**config.mk**
```make
export PLATFORM = asap7
export DESIGN_NAME = uart_rx
export DESIGN_NICKNAME = d
export VERILOG_FILES = /design/src/rtl/uart_rx.sv
export SDC_FILE = /design/constraint.sdc
export NUM_CORES = 1
export LEC_CHECK = 0
export BUFFER_PORTS_ARGS = -buffer_cell BUFx2_ASAP7_75t_R
export CELL_PAD_IN_SITES_DETAIL_PLACEMENT = 1
export CELL_PAD_IN_SITES_GLOBAL_PLACEMENT = 2
export CORE_ASPECT_RATIO = 1.75
export CORE_MARGIN = 1
export CORE_UTILIZATION = 34
export CORNER = WC
export DETAILED_ROUTE_END_ITERATION = 10
export GPL_ROUTABILITY_DRIVEN = 0
export HOLD_SLACK_MARGIN = 12.0
export PLACE_DENSITY_LB_ADDON = 0.1
export SYNTH_ARGS = -nofsm -noshare
export SYNTH_HDL_FRONTEND = slang
export SYNTH_SLANG_ARGS = --single-unit
```
**constraint.sdc**
```tcl
# times in ps, capacitances in fF
create_clock -name clk -period 393 [get_ports clk]
set_input_delay 0 -clock clk [delete_from_list [all_inputs] [get_ports clk]]
set_output_delay 0 -clock clk [all_outputs]
set_load 2 [all_outputs]
```
**src/rtl/uart_rx.sv**
```systemverilog
// -----------------------------------------------------------------------------
// uart_rx
//
// Receives 8N1-style UART frames from i_rx. The baud clock comes in as a
// 16x-oversampling tick, i_tick, supplied by the baud-rate tick generator.
// Each frame is shifted in LSB first. When the frame completes, the parallel
// word is presented together with a one-clock done pulse and a framing-error
// flag.
//
// Parameters
//   NB_DATA      data bits per frame (>= 2), LSB first
//   SB_TICK      oversampling ticks spent in the stop bit (16 = one stop bit)
//
// Ports
//   clk          system clock
//   i_rst_n      synchronous active-low reset
//   i_tick       baud x16 tick, one clock wide (consecutive ticks are legal)
//   i_rx         serial line, idle high
//   o_data       last received word (held until the next completed frame)
//   o_rx_done    one-clock pulse; o_data / o_frame_err valid
//   o_frame_err  stop bit was sampled low on the last frame
//
// Build option
//   UART_RX_SYNC_EN  when defined, i_rx passes through a two-flop synchroniser
//                    (both flops reset high). Every observation of the line is
//                    then two clocks later. When undefined, i_rx must already
//                    be synchronous to clk.
// -----------------------------------------------------------------------------
module uart_rx #(
  parameter int NB_DATA = 8,
  parameter int SB_TICK = 16
) (
  input  logic               clk,
  input  logic               i_rst_n,
  input  logic               i_tick,
  input  logic               i_rx,
  output logic [NB_DATA-1:0] o_data,
  output logic               o_rx_done,
  output logic               o_frame_err
);

  localparam int                NB_IDX      = (NB_DATA > 1) ? $clog2(NB_DATA) : 1;
  localparam logic [NB_IDX-1:0] N_LAST      = NB_IDX'(NB_DATA - 1);
  localparam logic [3:0]        S_START_MID = 4'd7;
  localparam logic [3:0]        S_BIT_LAST  = 4'd15;
  localparam logic [3:0]        S_STOP_LAST = 4'(SB_TICK - 1);

  typedef enum logic [1:0] {
    ST_IDLE  = 2'd0,
    ST_START = 2'd1,
    ST_DATA  = 2'd2,
    ST_STOP  = 2'd3
  } state_t;

  state_t               state_r, state_nxt_s;
  logic [3:0]           s_r, s_nxt_s;
  logic [NB_IDX-1:0]    n_r, n_nxt_s;
  logic [NB_DATA-1:0]   b_r, b_nxt_s;
  logic [NB_DATA-1:0]   data_r, data_nxt_s;
  logic                 rx_done_r, rx_done_nxt_s;
  logic                 frame_err_r, frame_err_nxt_s;
  logic                 rx_s;

`ifdef UART_RX_SYNC_EN
  logic rx_meta_r;
  logic rx_sync_r;

  // Two-flop synchroniser; resets to the idle (high) line level so that
  // reset does not look like a start bit.
  always_ff @(posedge clk) begin
    if (!i_rst_n) begin
      rx_meta_r <= 1'b1;
      rx_sync_r <= 1'b1;
    end else begin
      rx_meta_r <= i_rx;
      rx_sync_r <= rx_meta_r;
    end
  end

  assign rx_s = rx_sync_r;
`else
  assign rx_s = i_rx;
`endif

  // State register: FSM state, counters, shift register and registered outputs.
  always_ff @(posedge clk) begin
    if (!i_rst_n) begin
      state_r     <= ST_IDLE;
      s_r         <= 4'd0;
      n_r         <= '0;
      b_r         <= '0;
      data_r      <= '0;
      rx_done_r   <= 1'b0;
      frame_err_r <= 1'b0;
    end else begin
      state_r     <= state_nxt_s;
      s_r         <= s_nxt_s;
      n_r         <= n_nxt_s;
      b_r         <= b_nxt_s;
      data_r      <= data_nxt_s;
      rx_done_r   <= rx_done_nxt_s;
      frame_err_r <= frame_err_nxt_s;
    end
  end

  // Next-state logic: start detection is untimed; everything else advances
  // only on clocks carrying a tick.
  always_comb begin
    state_nxt_s = state_r;
    s_nxt_s     = s_r;
    n_nxt_s     = n_r;
    b_nxt_s     = b_r;
    case (state_r)
      ST_IDLE: begin
        if (!rx_s) begin
          state_nxt_s = ST_START;
          s_nxt_s     = 4'd0;
        end else begin
          state_nxt_s = ST_IDLE;
        end
      end
      ST_START: begin
        if (i_tick) begin
          if (s_r == S_START_MID) begin
            // Mid start bit: a line that has gone high again was a glitch.
            if (!rx_s) begin
              state_nxt_s = ST_DATA;
              s_nxt_s     = 4'd0;
              n_nxt_s     = '0;
            end else begin
              state_nxt_s = ST_IDLE;
            end
          end else begin
            s_nxt_s = s_r + 4'd1;
          end
        end else begin
          s_nxt_s = s_r;
        end
      end
      ST_DATA: begin
        if (i_tick) begin
          if (s_r == S_BIT_LAST) begin
            s_nxt_s = 4'd0;
            b_nxt_s = {rx_s, b_r[NB_DATA-1:1]};
            if (n_r == N_LAST) begin
              state_nxt_s = ST_STOP;
            end else begin
              n_nxt_s = n_r + {{(NB_IDX-1){1'b0}}, 1'b1};
            end
          end else begin
            s_nxt_s = s_r + 4'd1;
          end
        end else begin
          s_nxt_s = s_r;
        end
      end
      ST_STOP: begin
        if (i_tick) begin
          if (s_r == S_STOP_LAST) begin
            state_nxt_s = ST_IDLE;
          end else begin
            s_nxt_s = s_r + 4'd1;
          end
        end else begin
          s_nxt_s = s_r;
        end
      end
      default: begin
        state_nxt_s = ST_IDLE;
        s_nxt_s     = 4'd0;
        n_nxt_s     = '0;
      end
    endcase
  end

  // Output logic: the edge that consumes the last stop tick delivers the
  // word, the stop-bit check and the done pulse together. A framing error
  // still delivers data.
  always_comb begin
    data_nxt_s      = data_r;
    frame_err_nxt_s = frame_err_r;
    rx_done_nxt_s   = 1'b0;
    if ((state_r == ST_STOP) && i_tick && (s_r == S_STOP_LAST)) begin
      data_nxt_s      = b_r;
      frame_err_nxt_s = ~rx_s;
      rx_done_nxt_s   = 1'b1;
    end else begin
      rx_done_nxt_s   = 1'b0;
    end
  end

  assign o_data      = data_r;
  assign o_rx_done   = rx_done_r;
  assign o_frame_err = frame_err_r;

endmodule

```
; ---- Yosys cells after proc, flatten, opt, wreduce, memory -nomap -nowiden
; Index checks and enable logic that the tools add are counted.
; W data, S select, Z words.
[totals]
regBits = 27
in_bits = 4
output_inout_bits = 10
wordCells = 60
[op_classes]
addsub = 2
n_eq_ne = 16
muxes = 26
bitwise = 1
reduce_logical = 8
[ops]
columns = cell, count
row1 = $mux W4, 7
row2 = $ne A2 B2 Y1 const B, 10
row3 = $mux W3, 6
row4 = $mux W2, 8
row5 = $pmux W4 S4, 1
row6 = $reduce_and A7 Y1, 2
row7 = $pmux W2 S4, 1
row8 = $pmux W3 S2, 1
row9 = $add A4 B1 Y4 const B, 1
row10 = $eq A2 B2 Y1 const B, 2
row11 = $eq A4 B3 Y1 const B, 1
row12 = $eq A4 B4 Y1 const B, 1
row13 = $reduce_and A4 Y1, 1
row14 = $add A3 B1 Y3 const B, 1
row15 = $eq A3 B3 Y1 const B, 1
row16 = $reduce_and A3 Y1, 1
row17 = $eq A2 B1 Y1 const B, 1
row18 = $logic_and A1 B1 Y1, 2
row19 = $logic_not A2 Y1, 1
row20 = $mux W1, 2
row21 = $reduce_bool A2 Y1, 1
row22 = $not A1 Y1, 1

; ---- Depth between registers and ports, before layout
; Gate-level depths: netlist of the first run.
[depth]
depth_word = 5
mapped_depth = 7
mapped_depth_nobuf = 4

; ---- Least setup slack after synthesis of the first run
; No wires, ideal clock.
[synth_timing]
path_kind = register to register
from = register s_r[0]
to = register b_r[7]
setup_ps = 27.6
arrival_time_ps = 377.7
t_required_ps = 365.4
setup_slack_ps = -12.3
stages_incl_launch_ff = 7
path_buffers = 2
synth_period_minus_slack_ps = 405.3
path_cell_list = DFFHQNx1 OR3x1 OR5x1 BUFx6f NAND2x1 OA211x2 BUFx2
[synth_via]
elab_chain_len = 2
[synth_lines]
columns = element, line_no
row1 = start: declaration, 56  ; logic [3:0] s_r, s_nxt_s;
row2 = start signal: assignment, 97  ; s_r <= s_nxt_s;
row3 = $eq A4 B4 Y1, 142  ; if (s_r == S_BIT_LAST) begin
row4 = $reduce_and A3 Y1 (no source line), --
row5 = end signal: assignment, 99  ; b_r <= b_nxt_s;
row6 = end: declaration, 58  ; logic [NB_DATA-1:0] b_r, b_nxt_s;
; Every way passes these cells.
; A chain may end at the register's enable or synchronous reset.

; ---- Worst setup path in the final report of the first run
[layout_timing]
from = register s_r[1]
to = register n_r[2]
[layout_via]
elab_chain_len = 3
word_cells_on_any_way = 5
classes_between = eq/ne (4) / reduce/logical (1)
[layout_lines]
columns = element, line_no
row1 = $eq A4 B4 Y1 / $eq A4 B3 Y1 (equally long branches), "142, 124"
row2 = $ne A2 B2 Y1 (no source line), --
row3 = $reduce_and A7 Y1 (no source line) (*), --
row4 = end signal: assignment, 98  ; n_r <= n_nxt_s;
row5 = end: declaration, 57  ; logic [NB_IDX-1:0] n_r, n_nxt_s;
; Mark *: on every way between the ends. The rest lies on a longest branch, timed or not.

==> results of run 1 <==
worst max-delay path, delay by kind of cell (launching register included):
family,cells,cell delay (ps)
flip-flops,1,97
AND/OR/NAND/NOR,2,153
buffers and inverters,1,41
AO/OA/AOI/OAI,2,96
registers in the layout (all words and copies together), names as in the netlist:
name,flops
b_r,8
n_r,3
o_data,8
o_frame_err,1
o_rx_done,1
s_r,4
state_r,2
final cells by class:
class / count / area [sq um] / share of cell area (%)
clock buffers: 4 / 0.423 / 1.77
inverters: 27 / 1.18 / 4.95
flip-flops and latches: 27 / 7.87 / 33.0
repair buffers: 34 / 2.65 / 11.1
well taps: 76 / 2.22 / 9.28
multi-input cells: 92 / 9.54 / 39.9
metal layers:
layer	track usage (%)	routed length, microns	vias to the layer above
M2	9.54	136	773
M3	12.5	235	41
M1	-	-	592
M7	0	0	-
M6	0	0	0
M5	1.50	9	0
M4	1.41	15	9
cell usage after synthesis (all sizes together):
master	count	area, sq um
OR4	4	0.408
AND2	5	0.437
OA211	22	2.57
NAND2	21	1.84
OR2	1	0.0875
AO32	2	0.233
INV	27	1.18
OA21	4	0.408
OR5	3	0.350
AND5	1	0.117
AOI21	1	0.117
OR3	5	0.437
NOR2	6	0.525
DFFHQN	27	7.87
NOR3	2	0.321
AOI211	1	0.175
AND4	4	0.408
BUF	32	2.41
AND3	4	0.350
AO221	2	0.292
OAI21	4	0.467
power breakdown:
part / switching, uW / leakage [uW] / internal (uW)
Combinational: 4.90 / 0.229 / 3.93
Clock: 19.3 / 0.00707 / 14.6
Sequential: 0.219 / 0.0681 / 64.2
Total: 24.4 / 0.305 / 82.7
final timing paths:
check,start,to,cells after the start
worst max-delay path,s_r[1]$_SDFFE_PN0P_,n_r[2]$_SDFFE_PN0P_,5
worst min-delay path,i_tick,state_r[1]$_SDFFE_PN0P_,4
worst max register to register,s_r[1]$_SDFFE_PN0P_,n_r[2]$_SDFFE_PN0P_,5
worst min register to register,o_data[6]$_SDFFE_PN0P_,o_data[6]$_SDFFE_PN0P_,2
layout by cell type, fill, tap and decap left out:
master,count
OR4x1,4
NOR3x1,2
OAI21x1,4
AND3x1,4
NOR2x1,6
OA21x2,4
BUFx3,2
OR2x2,1
NAND2x1,21
AO221x1,2
BUFx2,33
BUFx6f,2
AND5x1,1
OR5x1,3
AOI211x1,1
DFFHQNx1,27
OA211x2,22
BUFx10,1
AO32x1,2
AOI21x1,1
INVx1,27
AND4x1,4
OR3x1,5
AND2x2,5
through the flow:
step	area (sq um)	worst slack, ps	hold WS, ps	TNS [ps]	util [%]
5_1_grt	23.9	-2.46	22.4	-4.71	39.5
6_report	23.9	8.00	27.8	0	39.5
4_1_cts	23.6	5.36	25.4	0	39.2
2_1_floorplan	21.1	-7.50	8.81	-59.4	-
3_5_place_dp	22.7	16.0	46.7	0	37.6
3_3_place_gp	22.7	24.6	48.0	0	37.6
logic make-up (layout without fill, tap and decap cells):
group / after synthesis / in the layout / share of synthesized area, %
buffers and inverters: 59 / 65 / 17.1
and+or+nand+nor: 56 / 56 / 25.1
AOI/OAI and AO/OA: 36 / 36 / 20.3
DFF: 27 / 27 / 37.5
repair_timing:
item | 4_1_cts | 5_1_grt
setup endpoints to repair | 0 | 1
setup buffers | 0 | 1
resized for setup | 0 | 1
endpoints found under the hold margin | 7 | 0
hold buffers | 7 | 0
==> run_results.csv, run 1 <==
group,metric,value,unit
power_and_ir_drop,cellPowerDensity,4500,nW/um^2
final_layout,nFillCells,401,
setup_path,required,473,ps
sta,fin_crit_sh,98.0,%
die,dieHeight,12.4,microns
setup_path,startpoint_type,"register",
synthesis,syn_area_per_cell,0.118,sq um
final_layout,area_delta_synth_final,13.8,%
die,ios,14,
power_and_ir_drop,ir_worst_vdd,2310,uV
synthesis,synth.distinct_cells,22,
placed_design,port_buffers,13,
clock_network,clk_path_buf_depth,2,
synthesis,ys_seq_area_share,37.5,%
setup_path,slowest_delay,97,ps
clock_network,clock_sinks,27,
sta,final-hold-violation-count,0,
die,num_rows,38,
sta,worst_pin_slew,101,ps
sta,rsz0062_at_grt,"yes",
route,drtPass1Iterations,3,
setup_path,worstPathCellList,"OR3x1 > OR5x1 > BUFx6f > OA211x2 > AO221x1",
route,postRouteAntennaNets,0,
die,coreArea,60.4,sq um
placed_design,place_hpwl,290,microns
flow_run,maxCapViolCount,0,
final_layout,drive_gt1_share,38.0,%
clock_network,tritoncts,"built",
die,die_w,7.94,microns
route,avgRoutedWirePerCell,1.52,microns
synthesis,ys_warn_count,1,
outcome,status,"finished, final reports clean",
global_routing,grt_pass1_vias,1415,
sta,fin_crit,385,ps
setup_path,slowest_stage,"DFFHQNx1",
setup_path,endpoint_kind,"register",
global_routing,overflow,0,
sta,finalSetupViolCount,0,
sta,max-slew-margin-rel,68.3,%
synthesis,syn_area,21.0,sq um
sta,maxSlewViolCount,0,
route,routed_wl,396,microns
sta,clock_skew,7.33,ps
clock_network,root_buffer,"BUFx2",
clock_network,clock_latency,76,ps
die,dieArea,98.4,sq um
placed_design,placedCellCount,246,
route,route.detailed.drc,0,
clock_network,htree_num_levels,1,
die,initial_utilization,34.8,%
setup_path,crit_fanout,6,
setup_path,cp.arrival,465,ps
global_routing,grt_start_max_net_pins,24,
setup_path,r2r_setup_slack,8,ps
synthesis,postSynthCellCount,178,
route,via_per_inst,5.44,
setup_path,path_class,"reg -> reg",
global_routing,grt_use_total,5.23,%
final_layout,diodes,0,
synthesis,synth-seq-cells,27,
power_and_ir_drop,finalPower,107,uW
sta,max_freq,2600,MHz
synthesis,synth_nets,182,
clock_network,clk_pin_slew,72,ps
global_routing,grt_first_pass_wirelength,646,microns
clock_network,cts_made_buffers,3,
hold_path,hold_path_class,"in -> reg",
route,detail_route.iter0.violations,28,
final_layout,fin_nets,189,
route,vias,1415,
power_and_ir_drop,leakage,0.305,uW
final_layout,finalNonFillerCells,260,
(Power assumes the default switching activity.)
==> run 2, diff against run 1 <==
==> constraint.sdc (replaced) <==
# times in ps, capacitances in fF
create_clock -name clk -period 393 [get_ports clk]
set_input_delay 78.6 -clock clk [delete_from_list [all_inputs] [get_ports clk]]
set_output_delay 78.6 -clock clk [all_outputs]
set_load 2 [all_outputs]
==> run_results.csv, run 2 (synthesized netlist as in run 1, its figures left out) <==
group,metric,value,unit
die,die_w,7.94,microns
global_routing,grt_pass1_vias,1418,
final_layout,diodes,0,
die,dieHeight,12.4,microns
route,routed_wl,371,microns
sta,fin_crit,386,ps
sta,fin_crit_sh,98.2,%
placed_design,dpl_cell_area,22.7,sq um
clock_network,tritoncts,"built",
global_routing,grt_use_total,4.93,%
route,drtPass1Iterations,4,
route,m3WireLength,217,microns
clock_network,clk_path_buf_depth,2,
die,initial_utilization,34.8,%
die,dieArea,98.4,sq um
final_layout,nFillCells,390,
clock_network,clock_sinks,27,
final_layout,finalInstanceArea,23.3,sq um
sta,hold-worst-slack,39.6,ps
clock_network,cts_made_buffers,3,
outcome,status,"finished, final reports clean",
die,coreArea,60.4,sq um
setup_path,startpoint_type,"register",
clock_network,clock_latency,76,ps
final_layout,multiInputGateArea,9.54,sq um
route,via_per_inst,5.35,
route,detail_route.iter0.violations,52,
sta,maxSlewViolCount,0,
route,postRouteAntennaNets,0,
final_layout,regArea,7.87,sq um
placed_design,place_hpwl,285,microns
route,wl_m4,10,microns
power_and_ir_drop,finalPower,107,uW
clock_network,root_buffer,"BUFx2",
clock_network,clk_pin_slew,72,ps
flow_run,maxCapViolCount,0,
final_layout,final_cell_mix,"INVx1, DFFHQNx1, BUFx2, OA211x2, NAND2x1",
global_routing,grt_first_pass_wirelength,614,microns
route,avgRoutedWirePerCell,1.47,microns
power_and_ir_drop,cellPowerDensity,4580,nW/um^2
final_layout,drive_gt1_share,35.2,%
final_layout,fin_nets,181,
power_and_ir_drop,leakage,0.293,uW
die,num_rows,38,
sta,max-slew-margin-rel,65.1,%
clock_network,htree_num_levels,1,
clock_network,ctsHoldBuffers,0,
global_routing,overflow,0,
sta,clock_skew,8.43,ps
route,route.detailed.drc,0,
sta,max_freq,2590,MHz
sta,finalSetupViolCount,0,
final_layout,area_delta_synth_final,10.8,%
placed_design,port_buffers,13,
global_routing,grt_start_max_net_pins,22,
setup_path,crit_fanout,3,
die,ios,14,
sta,worst_pin_slew,112,ps
setup_path,path_class,"reg -> reg",
power_and_ir_drop,ir_worst_vdd,2380,uV
hold_path,hold_path_class,"in -> reg",
setup_path,endpoint_kind,"register",
route,wl_m2,133,microns
setup_path,required,472,ps
sta,final-hold-violation-count,0,
route,vias,1347,
setup_path,cp.arrival,465,ps
[run 2: changes by cell type in the layout (fill, tap and decap cells not counted)]
cell / delta
BUFx6f: -1
BUFx2: -8
BUFx5: +1
[run 2: worst max-delay path: stages, from the launching register on]
cell      delay, ps
DFFHQNx1         97
OR3x1            62
BUFx3            36
OR5x1            82
OA211x2          64
AO221x1          47
[run 2: final timing paths]
| path | from | cells after the start | end | slack (ps) |
|---|---|---|---|---|
| min | i_rst_n | 2 | s_r[3]$_SDFFE_PN0P_ | 40 |
| max | s_r[2]$_SDFFE_PN0P_ | 5 | n_r[2]$_SDFFE_PN0P_ | 7 |
| min reg2reg | n_r[0]$_SDFFE_PN0P_ | 2 | n_r[0]$_SDFFE_PN0P_ | 112 |
| max reg2reg | s_r[2]$_SDFFE_PN0P_ | 5 | n_r[2]$_SDFFE_PN0P_ | 7 |
[run 2: report_power, final]
group	total [uW]	internal, uW	switching [uW]
clock network	33.7	14.6	19.0
registers	64.5	64.2	0.232
logic	8.50	3.59	4.69
[run 2: cell type report]
class	count	share of cell area, %
tap	76	9.52
inverter	27	5.08
timing repair buffer	26	8.77
multi-input combinational	92	41.0
clock buffer	4	1.82
sequential	27	33.8
[run 2: metrics by stage]
stage / instances / setup TNS (ps) / util (%) / worst slack [ps]
after floorplan: 178 / -59.4 / - / -7.50
after global routing: 252 / -1.05 / 38.5 / -1.05
after detailed placement: 246 / 0 / 37.6 / 11.5
after global placement: 246 / 0 / 37.6 / 15.6
after CTS: 250 / 0 / 38.3 / 2.15
final: 252 / 0 / 38.5 / 7.09
[run 2: timing repair]
item | in CTS | in global routing
setup buffers | 0 | 1
setup endpoints to repair | 0 | 1
gates resized for setup | 0 | 0
[run 2: per-layer routing]
metal / part of all wire (%) / track usage (%) / vias up
M1: - / - / 576
M2: 36 / 8.74 / 737
M3: 58 / 12.2 / 25
M4: 2.7 / 1.14 / 9
M5: 2.4 / 1.33 / 0
M6: 0 / 0 / 0
M7: 0 / 0 / -
